==> src/rtl/axil_csr_pkg.sv <==
// rtl/axil_csr_pkg.sv - register offsets, status bit indices and response codes for axil_accel_csr
package axil_csr_pkg;

   typedef enum logic [1:0] {
      OKAY   = 2'b00,
      SLVERR = 2'b10
   } axi_resp_t;

   typedef enum logic [2:0] {
      REG_CTRL,
      REG_STATUS,
      REG_VERSION,
      REG_CFG,
      REG_NONE
   } reg_sel_t;

   localparam logic [31:0] CTRL_OFF    = 32'h00;
   localparam logic [31:0] STATUS_OFF  = 32'h04;
   localparam logic [31:0] VERSION_OFF = 32'h08;
   localparam logic [31:0] CFG_OFF     = 32'h10;

   localparam int CTRL_START  = 0;
   localparam int CTRL_IRQ_EN = 1;
   localparam int STATUS_DONE = 0;
   localparam int STATUS_BUSY = 1;
   localparam int STATUS_ERR  = 2;

   // word is the byte address with bits [1:0] already dropped
   function automatic reg_sel_t decode(input logic [31:0] word, input int unsigned num_cfg);
      reg_sel_t sel;
      if (word == (CTRL_OFF >> 2))
         sel = REG_CTRL;
      else if (word == (STATUS_OFF >> 2))
         sel = REG_STATUS;
      else if (word == (VERSION_OFF >> 2))
         sel = REG_VERSION;
      else if (word >= (CFG_OFF >> 2) && word < ((CFG_OFF >> 2) + num_cfg))
         sel = REG_CFG;
      else
         sel = REG_NONE;
      return sel;
   endfunction

endpackage

==> src/rtl/axil_accel_csr_if.sv <==
// rtl/axil_accel_csr_if.sv - AXI-Lite bus bundle for axil_accel_csr
interface axil_accel_csr_if #(parameter int unsigned ADDR_W = 12);
   logic [ADDR_W-1:0] s_axi_awaddr;
   logic              s_axi_awvalid;
   logic              s_axi_awready;
   logic [31:0]       s_axi_wdata;
   logic [3:0]        s_axi_wstrb;
   logic              s_axi_wvalid;
   logic              s_axi_wready;
   logic              s_axi_bvalid;
   logic [1:0]        s_axi_bresp;
   logic              s_axi_bready;
   logic [ADDR_W-1:0] s_axi_araddr;
   logic              s_axi_arvalid;
   logic              s_axi_arready;
   logic [31:0]       s_axi_rdata;
   logic [1:0]        s_axi_rresp;
   logic              s_axi_rvalid;
   logic              s_axi_rready;

   modport slave (
      input  s_axi_awaddr, s_axi_awvalid, s_axi_wdata, s_axi_wstrb, s_axi_wvalid,
             s_axi_bready, s_axi_araddr, s_axi_arvalid, s_axi_rready,
      output s_axi_awready, s_axi_wready, s_axi_bvalid, s_axi_bresp,
             s_axi_arready, s_axi_rdata, s_axi_rresp, s_axi_rvalid
   );

   modport master (
      output s_axi_awaddr, s_axi_awvalid, s_axi_wdata, s_axi_wstrb, s_axi_wvalid,
             s_axi_bready, s_axi_araddr, s_axi_arvalid, s_axi_rready,
      input  s_axi_awready, s_axi_wready, s_axi_bvalid, s_axi_bresp,
             s_axi_arready, s_axi_rdata, s_axi_rresp, s_axi_rvalid
   );
endinterface

==> src/rtl/axil_hold_slot.sv <==
// rtl/axil_hold_slot.sv - one-entry hold slot for an AXI-Lite AW or W beat
module axil_hold_slot #(
   parameter int unsigned W = 8
) (
   input  logic         clk,
   input  logic         rst_n,
   input  logic         in_valid,
   input  logic [W-1:0] in_data,
   input  logic         block,
   input  logic         clear,
   output logic         ready,
   output logic         held,
   output logic [W-1:0] data
);

   logic         held_q, held_d;
   logic [W-1:0] data_q, data_d;

   assign ready = !held_q && !block;
   assign held  = held_q;
   assign data  = data_q;

   always_comb begin
      held_d = held_q;
      data_d = data_q;
      if (clear) begin
         held_d = 1'b0;
      end else if (in_valid && ready) begin
         held_d = 1'b1;
         data_d = in_data;
      end
   end

   always_ff @(posedge clk or negedge rst_n) begin
      if (!rst_n) begin
         held_q <= 1'b0;
         data_q <= '0;
      end else begin
         held_q <= held_d;
         data_q <= data_d;
      end
   end

endmodule

==> src/rtl/axil_accel_csr.sv <==
// rtl/axil_accel_csr.sv - AXI-Lite CSR block for an accelerator: CTRL/STATUS/VERSION/CFG, start/done/irq
// Optional CSR_IRQ_EN: implements CTRL.IRQ_EN and the irq output; otherwise irq is tied low.
module axil_accel_csr
   import axil_csr_pkg::*;
#(
   parameter int unsigned ADDR_W  = 12,
   parameter int unsigned NUM_CFG = 4,
   parameter logic [31:0] VERSION = 32'h0001_0000
) (
   input  logic                 clk,
   input  logic                 rst_n,
   axil_accel_csr_if.slave      axi,
   output logic [NUM_CFG*32-1:0] cfg,
   output logic                 start,
   input  logic                 done,
   output logic                 irq
);

   logic              aw_held, w_held, commit, b_hs, ar_hs, start_req, irq_en_rd;
   logic [ADDR_W-3:0] aw_addr;
   logic [35:0]       w_bits;
   logic [31:0]       wdata, aw_word, ar_word;
   logic [3:0]        wstrb;
   reg_sel_t          aw_sel;
   logic              unused_addr_lsbs;

   logic        bvalid_q, bvalid_d, rvalid_q, rvalid_d, start_q, start_d;
   logic        done_q, done_d, busy_q, busy_d, err_q, err_d;
   axi_resp_t   bresp_q, bresp_d, rresp_q, rresp_d;
   logic [31:0] rdata_q, rdata_d;
   logic [31:0] cfg_q [NUM_CFG];
   logic [31:0] cfg_d [NUM_CFG];

   axil_hold_slot #(.W(ADDR_W - 2)) u_aw_slot (
      .clk(clk), .rst_n(rst_n), .in_valid(axi.s_axi_awvalid),
      .in_data(axi.s_axi_awaddr[ADDR_W-1:2]), .block(bvalid_q), .clear(b_hs),
      .ready(axi.s_axi_awready), .held(aw_held), .data(aw_addr)
   );

   axil_hold_slot #(.W(36)) u_w_slot (
      .clk(clk), .rst_n(rst_n), .in_valid(axi.s_axi_wvalid),
      .in_data({axi.s_axi_wstrb, axi.s_axi_wdata}), .block(bvalid_q), .clear(b_hs),
      .ready(axi.s_axi_wready), .held(w_held), .data(w_bits)
   );

   assign unused_addr_lsbs = ^{axi.s_axi_awaddr[1:0], axi.s_axi_araddr[1:0]};
   assign {wstrb, wdata}   = w_bits;
   assign aw_word          = 32'(aw_addr);
   assign ar_word          = 32'(axi.s_axi_araddr[ADDR_W-1:2]);
   assign aw_sel           = decode(aw_word, NUM_CFG);
   assign commit           = aw_held && w_held && !bvalid_q;
   assign b_hs             = bvalid_q && axi.s_axi_bready;
   assign ar_hs            = axi.s_axi_arvalid && !rvalid_q;

   assign axi.s_axi_bvalid  = bvalid_q;
   assign axi.s_axi_bresp   = bresp_q;
   assign axi.s_axi_arready = !rvalid_q;
   assign axi.s_axi_rvalid  = rvalid_q;
   assign axi.s_axi_rdata   = rdata_q;
   assign axi.s_axi_rresp   = rresp_q;
   assign start             = start_q;

   always_comb begin
      for (int i = 0; i < NUM_CFG; i++) cfg[32*i +: 32] = cfg_q[i];
   end

   // W1C clears are applied before hardware sets so a same-cycle set wins
   always_comb begin
      cfg_d     = cfg_q;
      done_d    = done_q;
      busy_d    = busy_q;
      err_d     = err_q;
      start_d   = 1'b0;
      start_req = 1'b0;
      bvalid_d  = b_hs ? 1'b0 : bvalid_q;
      bresp_d   = bresp_q;
      if (commit) begin
         bvalid_d = 1'b1;
         bresp_d  = OKAY;
         case (aw_sel)
            REG_CTRL:   start_req = wstrb[0] && wdata[CTRL_START];
            REG_STATUS: begin
               if (wstrb[0] && wdata[STATUS_DONE]) done_d = 1'b0;
               if (wstrb[0] && wdata[STATUS_ERR])  err_d  = 1'b0;
            end
            REG_CFG: begin
               for (int i = 0; i < NUM_CFG; i++) begin
                  if (aw_word == ((CFG_OFF >> 2) + 32'(i))) begin
                     for (int b = 0; b < 4; b++)
                        if (wstrb[b]) cfg_d[i][8*b +: 8] = wdata[8*b +: 8];
                  end
               end
            end
            default:    bresp_d = SLVERR;
         endcase
      end
      if (done && busy_q) begin
         busy_d = 1'b0;
         done_d = 1'b1;
      end
      if (start_req) begin
         if (busy_q) begin
            err_d = 1'b1;
         end else begin
            start_d = 1'b1;
            busy_d  = 1'b1;
            done_d  = 1'b0;
         end
      end
   end

   always_comb begin
      rvalid_d = (rvalid_q && axi.s_axi_rready) ? 1'b0 : rvalid_q;
      rdata_d  = rdata_q;
      rresp_d  = rresp_q;
      if (ar_hs) begin
         rvalid_d = 1'b1;
         rresp_d  = OKAY;
         rdata_d  = '0;
         case (decode(ar_word, NUM_CFG))
            REG_CTRL:    rdata_d[CTRL_IRQ_EN] = irq_en_rd;
            REG_STATUS:  rdata_d[2:0] = {err_q, busy_q, done_q};
            REG_VERSION: rdata_d = VERSION;
            REG_CFG: begin
               for (int i = 0; i < NUM_CFG; i++)
                  if (ar_word == ((CFG_OFF >> 2) + 32'(i))) rdata_d = cfg_q[i];
            end
            default:     rresp_d = SLVERR;
         endcase
      end
   end

   always_ff @(posedge clk or negedge rst_n) begin
      if (!rst_n) begin
         bvalid_q <= 1'b0;
         bresp_q  <= OKAY;
         rvalid_q <= 1'b0;
         rresp_q  <= OKAY;
         rdata_q  <= '0;
         start_q  <= 1'b0;
         done_q   <= 1'b0;
         busy_q   <= 1'b0;
         err_q    <= 1'b0;
         cfg_q    <= '{default: '0};
      end else begin
         bvalid_q <= bvalid_d;
         bresp_q  <= bresp_d;
         rvalid_q <= rvalid_d;
         rresp_q  <= rresp_d;
         rdata_q  <= rdata_d;
         start_q  <= start_d;
         done_q   <= done_d;
         busy_q   <= busy_d;
         err_q    <= err_d;
         cfg_q    <= cfg_d;
      end
   end

`ifdef CSR_IRQ_EN
   logic irq_en_q, irq_en_d;

   always_comb begin
      irq_en_d = irq_en_q;
      if (commit && aw_sel == REG_CTRL && wstrb[0]) irq_en_d = wdata[CTRL_IRQ_EN];
   end

   always_ff @(posedge clk or negedge rst_n) begin
      if (!rst_n) irq_en_q <= 1'b0;
      else        irq_en_q <= irq_en_d;
   end

   assign irq_en_rd = irq_en_q;
   assign irq       = irq_en_q & (done_q | err_q);
`else
   assign irq_en_rd = 1'b0;
   assign irq       = 1'b0;
`endif

endmodule

==> src/flat_wrapper.sv <==
// flat-port wrapper written by rule: the top's interface ports become plain ports
module axil_accel_csr_flat import axil_csr_pkg::*;
#(
   parameter int unsigned ADDR_W  = 12,
   parameter int unsigned NUM_CFG = 4,
   parameter logic [31:0] VERSION = 32'h0001_0000
)
  (clk, rst_n, cfg, start, done, irq, axi_s_axi_awaddr, axi_s_axi_awvalid, axi_s_axi_wdata, axi_s_axi_wstrb, axi_s_axi_wvalid, axi_s_axi_bready, axi_s_axi_araddr, axi_s_axi_arvalid, axi_s_axi_rready, axi_s_axi_awready, axi_s_axi_wready, axi_s_axi_bvalid, axi_s_axi_bresp, axi_s_axi_arready, axi_s_axi_rdata, axi_s_axi_rresp, axi_s_axi_rvalid);
  axil_accel_csr_if #(.ADDR_W(ADDR_W)) axi_i ();
  input  logic clk;
  input  logic rst_n;
  output logic [NUM_CFG*32-1:0] cfg;
  output logic start;
  input  logic done;
  output logic irq;
  input wire logic [$bits(axi_i.s_axi_awaddr)-1:0] axi_s_axi_awaddr;
  input wire logic [$bits(axi_i.s_axi_awvalid)-1:0] axi_s_axi_awvalid;
  input wire logic [$bits(axi_i.s_axi_wdata)-1:0] axi_s_axi_wdata;
  input wire logic [$bits(axi_i.s_axi_wstrb)-1:0] axi_s_axi_wstrb;
  input wire logic [$bits(axi_i.s_axi_wvalid)-1:0] axi_s_axi_wvalid;
  input wire logic [$bits(axi_i.s_axi_bready)-1:0] axi_s_axi_bready;
  input wire logic [$bits(axi_i.s_axi_araddr)-1:0] axi_s_axi_araddr;
  input wire logic [$bits(axi_i.s_axi_arvalid)-1:0] axi_s_axi_arvalid;
  input wire logic [$bits(axi_i.s_axi_rready)-1:0] axi_s_axi_rready;
  output wire logic [$bits(axi_i.s_axi_awready)-1:0] axi_s_axi_awready;
  output wire logic [$bits(axi_i.s_axi_wready)-1:0] axi_s_axi_wready;
  output wire logic [$bits(axi_i.s_axi_bvalid)-1:0] axi_s_axi_bvalid;
  output wire logic [$bits(axi_i.s_axi_bresp)-1:0] axi_s_axi_bresp;
  output wire logic [$bits(axi_i.s_axi_arready)-1:0] axi_s_axi_arready;
  output wire logic [$bits(axi_i.s_axi_rdata)-1:0] axi_s_axi_rdata;
  output wire logic [$bits(axi_i.s_axi_rresp)-1:0] axi_s_axi_rresp;
  output wire logic [$bits(axi_i.s_axi_rvalid)-1:0] axi_s_axi_rvalid;
  assign axi_i.s_axi_awaddr = axi_s_axi_awaddr;
  assign axi_i.s_axi_awvalid = axi_s_axi_awvalid;
  assign axi_i.s_axi_wdata = axi_s_axi_wdata;
  assign axi_i.s_axi_wstrb = axi_s_axi_wstrb;
  assign axi_i.s_axi_wvalid = axi_s_axi_wvalid;
  assign axi_i.s_axi_bready = axi_s_axi_bready;
  assign axi_i.s_axi_araddr = axi_s_axi_araddr;
  assign axi_i.s_axi_arvalid = axi_s_axi_arvalid;
  assign axi_i.s_axi_rready = axi_s_axi_rready;
  assign axi_s_axi_awready = axi_i.s_axi_awready;
  assign axi_s_axi_wready = axi_i.s_axi_wready;
  assign axi_s_axi_bvalid = axi_i.s_axi_bvalid;
  assign axi_s_axi_bresp = axi_i.s_axi_bresp;
  assign axi_s_axi_arready = axi_i.s_axi_arready;
  assign axi_s_axi_rdata = axi_i.s_axi_rdata;
  assign axi_s_axi_rresp = axi_i.s_axi_rresp;
  assign axi_s_axi_rvalid = axi_i.s_axi_rvalid;
  axil_accel_csr #(.ADDR_W(ADDR_W), .NUM_CFG(NUM_CFG), .VERSION(VERSION)) u_core (.clk(clk), .rst_n(rst_n), .axi(axi_i), .cfg(cfg), .start(start), .done(done), .irq(irq));
endmodule
==> config.mk <==
export PLATFORM = ihp-sg13g2
export DESIGN_NAME = axil_accel_csr_flat
export DESIGN_NICKNAME = d
export VERILOG_FILES = /design/src/rtl/axil_csr_pkg.sv /design/src/rtl/axil_accel_csr_if.sv /design/src/rtl/axil_hold_slot.sv /design/src/rtl/axil_accel_csr.sv /design/src/flat_wrapper.sv
export SDC_FILE = /design/constraint.sdc
export NUM_CORES = 1
export LEC_CHECK = 0
export ABC_AREA = 1
export BUFFER_PORTS_ARGS = -buffer_cell sg13g2_buf_2
export CAP_MARGIN = 20
export CORE_MARGIN = 20
export CORE_UTILIZATION = 40
export DETAILED_ROUTE_END_ITERATION = 8
export PLACE_DENSITY = 0.73
export SETUP_SLACK_MARGIN = 0.5
export SLEW_MARGIN = 25
export SYNTH_ARGS = -nofsm -noshare
export SYNTH_HDL_FRONTEND = slang
export SYNTH_HIERARCHICAL = 1
export SYNTH_SLANG_ARGS = --single-unit
export TNS_END_PERCENT = 1
==> constraint.sdc <==
create_clock -name clk -period 2.6 [get_ports clk]
set_clock_uncertainty 0.15 [all_clocks]
set_input_delay 0.26 -clock clk [delete_from_list [all_inputs] [get_ports clk]]
set_output_delay 0.26 -clock clk [all_outputs]
set_load 0.1 [all_outputs]
==> metrics.md, run 1 <==
| Metric | Value |
|---|---|
| Outcome | complete, no violations |
| CP max stage cell | nand3_1 |
| Worst-path maximum fanout | 8 |
| Die X | 259 um |
| Final Net Count | between 1500 and 2000 |
| Final setup vio count | 0 |
| Simple-gate share of the synthesized area | 33.7% |
| CP top delay family | simple AND/OR/NAND/NOR gates |
| DRT Metal2 WL | 24.9 mm |
| Post-cts sizing count | 0 |
| I/O pin count | 239 |
| Top_reg_cell synth | dfrbpq_1 |
| Netlist cell types | 24 |
| Via density | 5.95 |
| Hold crit path type | in -> reg |
| DP HPWL | 38.0 mm |
| Layout cell share with drive strength beyond 1 | between 20% and 30% |
| TritonCTS clock tree | done |
| Post-synthesis mux area share | 0% |
| Vias | 9327 |
| Relative slew slack | 82.6% |
| Period utilization | 73.5% |
| Pre-antenna DRT Iters | 4 |
| Die area | 67300 um^2 |
| Wire length on Metal3 | 22.1 mm |
| N_diodes | 0 |
| Tapcells inserted | 0 |
| Syn Inst Count | 1189 |
| CTS Buffer Depth | 3 |
| # port buffers | 231 |
| Synth warn | 6 |
| Total GRT Usage | 9.18% |
| Total CTS buffers | 32 |
| Worst VDD drop | 13.8 mV |
| Crit path DAT | 1.92 ns |
| Max Cap Violations | 0 |
| Unrepaired setup endpoints after global routing | false |
| Global-route wire length before repair | 71.6 mm |
| Largest family of logic cells by synthesized area | simple AND/OR/NAND/NOR gates |
| Finished Core Util | 49.7% |
| Avg Synthesized Cell Area | 16.2 um^2 |
| WL per Instance | 30.7 um |
| Sequential element share of the synthesized area | 55.0% |
| Clk slew on worst S/H paths | 0.03 ns |
| Vias in the first global route | 9542 |
| CTS H-tree depth | 2 |
| CP required | 2.61 ns |
| Root Driver | buf_8 |
| Number of synthesized register bits | 216 |
| Final Worst Setup Slack | 0.689 ns |
| Setup TNS | 0 ns |
| Most instantiated cells after synthesis | nand3_1 (266), nand2_1 (257), dfrbpq_1 (216), nor2_1 (102), nand2_2 (97) |
| Crit path cell chain | inv_1 -> nand3_1 -> nor2b_2 -> nand2_2 -> buf_1 -> buf_1 -> o21ai_1 |
| Routed Wire Length | 48.1 mm |
| Number of remaining DRC errors | 0 |
| Largest cells by area after synthesis | dfrbpq_1 (55%), nand3_1 (13%), nand2_1 (9.7%) |
| Compound-cell area share of the yosys netlist | about 3.6% |
| Min cycle time layout | between 1.5 and 2 ns |
| Fmax | 523 MHz |
| Initial antenna violation count | 0 |
| Most frequent CP cell | buf_1 |
| Die extent in y | around 260 um |
| Slowest stage delay, CP | 0.36 ns |
| RePlAce Congestion | 0.573 |
| Layout area overhead | 21.7% |
| DR iter-0 viols | between 500 and 600 |
| Post-Syn Area | 19300 um^2 |
| Share of Yosys cell area claimed by the top area cell type | 55.0% |
| Pins Over Slew Limit | 0 |
| Setup WS pre-CTS | 0.673 ns |
| Initial Utilization | 40.8% |
| Largest net degree at the start of global routing | 9 |
| Metal4 routed WL | 1.11 mm |
| Core area | roughly 47000 um^2 |
| Critical path class | reg -> reg |
| Leading cell type by number of instances after synthesis | nand3_1 |
| Overflow after GRT | 0 |
| Pins over their fanout limit | 0 |
| CTS Sinks | approximately 220 |
| Bufs and invs on worst path | 3 |
| Yosys top cell by area | dfrbpq_1 |
| Worst slew pin tran | 0.437 ns |
| PD cells | 449 nW/um^2 |
| Later-pin clock latency in the skew report | 0.31 ns |
| XOR/XNOR Fraction of Synth Area | 0% |
| DRT antenna net count | 0 |
| CP Capture Type | register |
| Leakage power | 1630 nW |
| Hold Vio Cnt, Final | 0 |
| Row count | between 50 and 60 |
| Crit start category | register |
-- per-layer routing --
layer	GRT usage, %	part of all wire, %
Metal3	15.0	46
Metal2	22.3	52
Metal4	0.191	2.3
Metal5	0	0
-- cell families (layout without fill, tap and decap cells) --
| kind of cell | count (synthesis) | after routing |
|---|---|---|
| flops | 216 | 216 |
| simple gates | 761 | 761 |
| compound gates | 77 | 77 |
| other cells | 1 | 3 |
| buf+inv | 134 | 511 |
-- worst register-to-register path, stage by stage, from the launching register on --
cell      delay (ns)
dfrbpq_1        0.22
inv_1           0.06
nand3_1         0.36
nor2b_2         0.33
nand2_2         0.14
buf_1           0.16
buf_1           0.19
o21ai_1         0.14
-- state kept, by name, summed over array words and instances (netlist names) --
| name | flops |
|---|---|
| u_core/axi.s_axi_rdata | 32 |
| u_core/err_q | 1 |
| u_core/busy_q | 1 |
| u_core/start | 1 |
| u_core/u_aw_slot/held | 1 |
| u_core/done_q | 1 |
| u_core/axi.s_axi_rvalid | 1 |
| u_core/u_w_slot/held | 1 |
| u_core/axi.s_axi_rresp | 1 |
| u_core/axi.s_axi_bresp | 1 |
| u_core/u_aw_slot/data | 10 |
| u_core/axi.s_axi_bvalid | 1 |
| u_core/u_w_slot/data | 36 |
| u_core/cfg | 128 |
-- path summary, 6_finish.rpt --
check / cells past startpoint / from / slack, ns / to
setup / recovery: 7 / u_core/axi.s_axi_bvalid$_DFFE_PN0P_ / 0.69 / u_core/cfg[8]$_DFFE_PN0P_
hold / removal: 3 / axi_s_axi_wdata[8] / 0.02 / u_core/u_w_slot/data[8]$_DFFE_PN0P_
setup reg to reg: 7 / u_core/axi.s_axi_bvalid$_DFFE_PN0P_ / 0.69 / u_core/cfg[8]$_DFFE_PN0P_
hold reg to reg: 2 / u_core/u_w_slot/data[34]$_DFFE_PN0P_ / 0.14 / u_core/u_w_slot/data[34]$_DFFE_PN0P_
max in group asynchronous: 4 / rst_n / 1.46 / u_core/cfg[111]$_DFFE_PN0P_
min in group asynchronous: 1 / rst_n / 0.06 / u_core/u_w_slot/data[30]$_DFFE_PN0P_
-- cell usage in the layout (no fill, tap or decap) --
cell / count
buf_4: 1
nor3_1: 11
buf_2: 237
nor2_1: 102
buf_8: 6
buf_1: 134
inv_2: 3
nor2_2: 12
tielo: 3
and2_1: 1
inv_1: 55
nand2_1: 257
a22oi_1: 1
nor3_2: 2
dfrbpq_1: 216
nand3_1: 266
nand2_2: 97
buf_16: 28
nand4_1: 3
a21oi_1: 7
o21ai_1: 69
inv_4: 1
nor2b_2: 7
nand2b_1: 3
dlygate4sd3_1: 46
-- metrics by stage --
stage | hold WS [ns] | power, mW | instance area [um^2] | std cells
after floorplan | 0.115 | 7.38 | 19300 | 1191
after global placement | 0.129 | 7.82 | 21300 | 1486
after detailed placement | 0.130 | 7.87 | 21300 | 1486
after CTS | 0.00169 | 10.6 | 23400 | 1564
after global routing | 0.00209 | 10.9 | 23400 | 1568
final | 0.0186 | 10.5 | 23400 | 1568
-- power by group --
group / internal [mW] / total, mW / switching, mW
registers: 5.29 / 5.65 / 0.356
clock network: 1.70 / 2.65 / 0.951
logic: 0.565 / 2.23 / 1.66
total: 7.55 / 10.5 / 2.97
-- final cells by class --
class | count | area (um^2)
multi-input combinational | 838 | 7200
fill | 2722 | 23700
timing repair buffer | 419 | 3910
clock buffer | 33 | 1390
sequential | 216 | 10600
tie | 3 | 21.8
inverter | 59 | 332
-- repair_timing --
action                                  CTS  global route
endpoints found under the setup margin    0             1
setup buffers                             0             3
hold endpoints to repair                 45             1
hold buffers                             45             1
(Power assumes the default switching activity.)
==> inputs of run 2 (changes only) <==
- PLACE_DENSITY: 0.73 -> 0.76
- clock period: 2.6 -> 1.7 ns (I/O delays scaled with it)
==> run 2 against run 1 <==
Compared with the run above: wire length rose by 1.8%; die area did not move; flip-flop and latch count did not move; global-route usage rose by 0.20 points; sequential share of layout area fell by 1.7 points; largest cell class unchanged.
==> metrics.md, run 2 (synthesis results as in run 1) <==
| Metric | Value |
|---|---|
| # fillers | 2650 (-2.6%) |
| Die X | 259 um (unchanged) |
| Final Net Count | 1702 (+4.0%) |
| WL per Instance | 30.0 um (-2.3%) |
| Net Sw Power | 4.59 mW (+55%) |
| DRT antenna net count | 0 (unchanged) |
| Unrepaired setup endpoints after global routing | true |
| Tapcells inserted | 0 (unchanged) |
| Layout cell share with drive strength beyond 1 | 28.1% (+3.0 points) |
| Worst VDD drop | 13.8 mV (-0.57%) |
| Core area | 47200 um^2 (unchanged) |
| TritonCTS clock tree | done |
| Pins over their fanout limit | 0 (unchanged) |
| Total CTS buffers | 32 (unchanged) |
| CP required | 1.73 ns (-0.88 ns) |
| Largest net degree at the start of global routing | 9 (unchanged) |
| Initial Utilization | 40.8% (unchanged) |
| Crit start category | register |
| Most common cell after layout, fill and taps aside | nand3_1 |
| Switching Fraction | 28.1% (-0.087 points) |
| Min cycle time layout | 1.42 ns (-0.488 ns) |
| Pins Over Slew Limit | 0 (unchanged) |
| DP HPWL | 38.7 mm (+1.9%) |
| Global-route wire length before repair | 73.2 mm (+2.2%) |
| Final Worst Setup Slack | 0.277 ns (-0.412 ns) |
| CP Capture Type | register |
| Max reg flops | 128 (unchanged) |
| Worst R2R Setup Slack | 0.28 ns (-0.41 ns) |
| Setup WS pre-CTS | 0.141 ns (-0.533 ns) |
| Via density | 5.91 (-0.57%) |
| Hold crit path type | in -> reg |
| Die extent in y | 259 um (unchanged) |
| Critical path class | reg -> reg |
| Pre-antenna DRT Iters | 5 (+1) |
| Vias in the first global route | 9627 (+0.89%) |
| Relative slew slack | 89.8% (+7.2 points) |
| Hold Vio Cnt, Final | 0 (unchanged) |
| Layout area overhead | 26.6% |
| Clock Power Share | 24.7% (-0.5 points) |
| Initial antenna violation count | 0 (unchanged) |
| Clk slew on worst S/H paths | 0.03 ns (about the same) |
| CTS Sinks | 216 (unchanged) |
| Proportion of power drawn by combinational gates | 22.3% (+1.1 points) |
| I/O pin count | 239 (unchanged) |
| Crit path DAT | 1.45 ns (-0.47 ns) |
| Worst slew pin tran | 0.256 ns (-0.180 ns) |
| Outcome | complete, no violations |
| Metal4 routed WL | 1.70 mm (+53%) |
| Root Driver | buf_8 |
| Wire length on Metal3 | 21.9 mm (-0.89%) |
| Number of remaining DRC errors | 0 (unchanged) |
| # port buffers | 231 (unchanged) |
| Row count | 57 (unchanged) |
| DRT Metal2 WL | 25.4 mm (+1.7%) |
| Worst-path maximum fanout | 2 (-6) |
| Leakage power | 1590 nW (-2.4%) |
| Internal power | 11.7 mW (+55%) |
| Most frequent cells in the layout | nand3_1 (266), buf_2 (265), nand2_1 (253) |
| Later-pin clock latency in the skew report | 0.30 ns (about the same) |
| PD cells | 670 nW/um^2 (+49%) |
| Total GRT Usage | 9.39% (+0.20 points) |
| Period utilization | 83.7% (+10 points) |
| Fmax | 703 MHz (+34%) |
| RePlAce Congestion | 0.571 (-0.38%) |
| Max Cap Violations | 0 (unchanged) |
| Setup TNS | 0 ns (unchanged) |
| CTS H-tree depth | 2 (unchanged) |
| Sequential Power Share | 53.0% (-0.7 points) |
| N_diodes | 0 (unchanged) |
| Overflow after GRT | 0 (unchanged) |
| Routed Wire Length | 49.0 mm (+1.8%) |
| Finished Core Util | 51.7% (+2.0 points) |
| Vias | 9658 (+3.5%) |
| Final setup vio count | 0 (unchanged) |
| DR iter-0 viols | 568 (-1.7%) |
| Die area | 67300 um^2 (unchanged) |
| CTS Buffer Depth | 3 (unchanged) |
-- run 2: critical path, cell delays in order (launching register included) --
cell	delay (ns)
dfrbpq_2	0.19
nor2_2	0.06
nand2_2	0.07
nor2_2	0.07
buf_1	0.08
buf_1	0.07
buf_1	0.07
buf_1	0.06
buf_1	0.07
buf_1	0.06
buf_1	0.06
buf_1	0.06
buf_1	0.06
buf_1	0.06
buf_1	0.06
a22oi_1	0.05
-- run 2: what timing repair did --
action	4_1_cts	5_1_grt
pin swaps	9	4
setup endpoints to repair	194	208
gates cloned	0	0
gates resized for setup	25	5
setup buffers	35	0
hold buffers	52	0
endpoints found under the hold margin	52	0
-- run 2: final timing paths --
kind | startpoint | depth (start not counted) | endpoint
worst max register to register | u_core/u_aw_slot/data[5]$_DFFE_PN0P_ | 15 | u_core/axi.s_axi_bresp[1]$_DFFE_PN0P_
max in group asynchronous | rst_n | 3 | u_core/cfg[52]$_DFFE_PN0P_
min in group asynchronous | rst_n | 2 | u_core/cfg[105]$_DFFE_PN0P_
worst min-delay path | axi_s_axi_bready | 4 | u_core/u_w_slot/held$_DFFE_PN0P_
worst min register to register | u_core/u_w_slot/data[34]$_DFFE_PN0P_ | 2 | u_core/u_w_slot/data[34]$_DFFE_PN0P_
worst max-delay path | u_core/u_aw_slot/data[5]$_DFFE_PN0P_ | 15 | u_core/axi.s_axi_bresp[1]$_DFFE_PN0P_
-- run 2: per-stage QoR --
step	cell area, um^2	hold WS, ns	cells	power [mW]
floorplan	19300	0.0938	1191	11.3
global placement	21700	0.128	1513	12.0
detailed placement	21700	0.133	1513	12.1
CTS	24300	0.0498	1633	16.3
global route	24400	0.0581	1633	16.9
finish	24400	0.0529	1633	16.3
-- run 2: area by class of cell --
| type | instances | area (um^2) | share of cell area [%] |
|---|---|---|---|
| sequential | 216 | 10600 | 43.4 |
| inverter | 59 | 347 | 1.42 |
| timing repair buffer | 484 | 4820 | 19.8 |
| tie | 3 | 21.8 | 0.0893 |
| clock buffer | 33 | 1390 | 5.69 |
| multi-input combinational | 838 | 7210 | 29.6 |
-- run 2: per-layer routing --
metal   vias to the layer above  GRT usage [%]  part of all wire [%]
Metal1                     4951              -                     -
Metal2                     4440           23.4                    52
Metal3                      259           14.8                    45
Metal4                        8          0.223                   3.5
Metal5                        -              0                  0.10
-- run 2: power by group through the flow --
stage,logic (mW),clock network [mW],registers [mW]
floorplan,1.59,0,9.73
global placement,3.37,0,8.68
detailed placement,3.42,0,8.70
CTS,3.64,4.06,8.65
global route,3.92,4.22,8.73
finish,3.65,4.03,8.65
==> inputs of run 3 (changes only) <==
- PLACE_DENSITY: 0.76 -> 0.73
- clock period: 1.7 -> 1.35 ns (I/O delays scaled with it)
==> run 3 against run 2 <==
Compared with the run above: the run now ends with negative hold slack, negative setup slack unresolved; non-clock buffer count grew 11; global-route usage grew 0.27 points; sequential share of layout area fell by 9.1 points; flip-flop and latch count did not move; utilization rose by 15 points; worst setup slack lost 0.51 ns; clock power grew 29%; clock-buffer cell count unchanged; register-to-register slack got worse by 0.51 ns; hold slack got worse by 0.11 ns; combinational power increased by 82%.
==> metrics.md, run 3 (synthesis results as in run 1) <==
| Metric | Value |
|---|---|
| Vias in the first global route | 9969 (+3.6%) |
| # fillers | 1927 (-27%) |
| Period utilization | 117% (+34 points) |
| Die X | 259 um (unchanged) |
| Total CTS buffers | 32 (unchanged) |
| CP required | 1.38 ns (-0.35 ns) |
| N_diodes | 0 (unchanged) |
| Later-pin clock latency in the skew report | 0.30 ns (about the same) |
| Die extent in y | 259 um (unchanged) |
| Slowest stage delay, CP | 0.19 ns (about the same) |
| Worst slew pin tran | 0.275 ns (+0.0189 ns) |
| Largest net degree at the start of global routing | 9 (unchanged) |
| RePlAce Congestion | 0.573 (+0.39%) |
| DR iter-0 viols | 886 (+56%) |
| Final Worst Setup Slack | -0.233 ns (-0.510 ns) |
| TritonCTS clock tree | done |
| Final setup vio count | 48 (+48) |
| Relative slew slack | 89.0% (-0.75 points) |
| Crit start category | register |
| Bufs and invs on worst path | 11 (unchanged) |
| Unrepaired setup endpoints after global routing | true |
| CP max stage cell | dfrbpq_2 |
| Worst-path maximum fanout | 2 (unchanged) |
| Layout area overhead | 63.4% |
| CTS Buffer Depth | 3 (unchanged) |
| Finished Core Util | 66.7% (+15 points) |
| CP top delay family | buffers and inverters |
| DRT Metal2 WL | 31.7 mm (+25%) |
| Crit path cell chain | nor2_2 -> nand2_2 -> nor2_2 -> buf_1 -> buf_1 -> buf_1 -> buf_1 -> buf_1 -> buf_1 -> buf_1 -> buf_1 -> buf_1 -> buf_1 -> buf_1 -> a22oi_1 |
| Via density | 6.46 (+9.2%) |
| Die area | 67300 um^2 (unchanged) |
| Clk slew on worst S/H paths | 0.03 ns (about the same) |
| Vias | 10600 (+9.9%) |
| Hold crit path type | in -> reg |
| Initial Utilization | 40.8% (unchanged) |
| DRT antenna net count | 0 (unchanged) |
| Routed Wire Length | 59.6 mm (+22%) |
| WL per Instance | 36.3 um (+21%) |
| Tapcells inserted | 0 (unchanged) |
| # port buffers | 231 (unchanged) |
| Metal4 routed WL | 3.57 mm (+110%) |
| Row count | 57 (unchanged) |
| Violated checks | negative hold slack, negative setup slack |
| Leakage power | 1440 nW (-9.5%) |
| Overflow after GRT | 0 (unchanged) |
| Wire length on Metal3 | 24.4 mm (+11%) |
| Final Net Count | 1713 (+0.65%) |
| PD cells | 732 nW/um^2 (+9.3%) |
| Outcome | complete, but fails checks |
| Most common cell after layout, fill and taps aside | nand3_1 |
| Number of remaining DRC errors | 0 (unchanged) |
| Worst VDD drop | 11.7 mV (-15%) |
| Global-route wire length before repair | 75.3 mm (+2.9%) |
| Total GRT Usage | 9.65% (+0.27 points) |
| CTS Sinks | 216 (unchanged) |
| Most frequent CP cell | buf_1 |
| DP HPWL | 39.3 mm (+1.7%) |
| Pre-antenna DRT Iters | 4 (-1) |
| Layout cell share with drive strength beyond 1 | 42.3% (+14 points) |
| I/O pin count | 239 (unchanged) |
| Max Cap Violations | 0 (unchanged) |
| Most frequent cells in the layout | nand3_1 (266), nand2_1 (230), buf_16 (179) |
| CTS H-tree depth | 2 (unchanged) |
| Hold slack | -0.0546 ns (-0.107 ns) |
| Initial antenna violation count | 0 (unchanged) |
| Hold Vio Cnt, Final | 1 (+1) |
| Pins Over Slew Limit | 0 (unchanged) |
| Fmax | 632 MHz (-10%) |
| Max reg flops | 128 (unchanged) |
| Min cycle time layout | 1.58 ns (+0.160 ns) |
| Root Driver | buf_8 |
| Post-CTS Hold Fix Bufs | 49 (-5.8%) |
| Critical path class | reg -> reg |
| CP Capture Type | register |
| Core area | 47200 um^2 (unchanged) |
| Pins over their fanout limit | 0 (unchanged) |
| Pwr Total | 23.0 mW (+41%) |
| Crit path DAT | 1.62 ns (+0.17 ns) |
==> run 3: cell types whose count changed in the layout (fill, tap and decap cells not counted), sizes merged <==
cell,change
buf,+14
dlygate4sd3,-3
==> run 3: path summary, 6_finish.rpt <==
check | start | endpoint | slack (ns) | cells past startpoint
min | axi_s_axi_arvalid | u_core/axi.s_axi_rvalid$_DFFE_PN0P_ | -0.05 | 3
min in group asynchronous | rst_n | u_core/cfg[19]$_DFFE_PN0P_ | 0.02 | 1
max in group asynchronous | rst_n | u_core/u_w_slot/data[28]$_DFFE_PN0P_ | 0.50 | 4
max | u_core/u_aw_slot/data[6]$_DFFE_PN0P_ | u_core/axi.s_axi_bresp[1]$_DFFE_PN0P_ | -0.23 | 15
min reg2reg | u_core/u_w_slot/data[35]$_DFFE_PN0P_ | u_core/u_w_slot/data[35]$_DFFE_PN0P_ | 0.14 | 2
max reg2reg | u_core/u_aw_slot/data[6]$_DFFE_PN0P_ | u_core/axi.s_axi_bresp[1]$_DFFE_PN0P_ | -0.23 | 15
==> run 3: per-layer routing <==
| metal | vias to the layer above | share of wire, % | GRT usage [%] |
|---|---|---|---|
| Metal5 | - | 0.029 | 0 |
| Metal1 | 4977 | - | - |
| Metal3 | 532 | 41 | 15.6 |
| Metal4 | 4 | 6.0 | 0.319 |
| Metal2 | 5104 | 53 | 23.5 |
==> run 3: report_power, final <==
part	internal (mW)	total, mW	switching, mW
combinational	3.01	6.63	3.62
sequential	10.3	11.2	0.945
clock	3.27	5.18	1.91
==> run 3: timing repair <==
action                                  in CTS  in global routing
resized for setup                           16                726
endpoints found under the hold margin       52                  6
endpoints found under the setup margin     390                398
pin swaps                                    5                 81
setup buffers                               22                  6
==> run 3: worst reg2reg max path, delay by kind of cell (launching register included) <==
family,cells,stage delay (ns)
compound gates,1,0.04
buf+inv,11,0.87
flops,1,0.19
simple gates,3,0.23
==> run 3: through the flow <==
step	instance area (um^2)	worst slack, ns	instances	setup TNS [ns]
after floorplan	19400	0.0853	1191	0
after detailed placement	22400	-0.0780	1534	-0.890
after global placement	22400	-0.0188	1532	-0.274
after global routing	31500	-0.286	1644	-6.65
after CTS	24900	0.00820	1638	0
final	31500	-0.233	1644	-1.40
==> run 3: area by class of cell <==
type                    count  area, um^2  area share, %
flip-flops and latches    216       10800           34.4
multi-input cells         838        7360           23.4
repair buffers            495       11500           36.6
tie cells                   3        21.8         0.0692
inverters                  59         359           1.14
clock buffers              33        1390           4.41
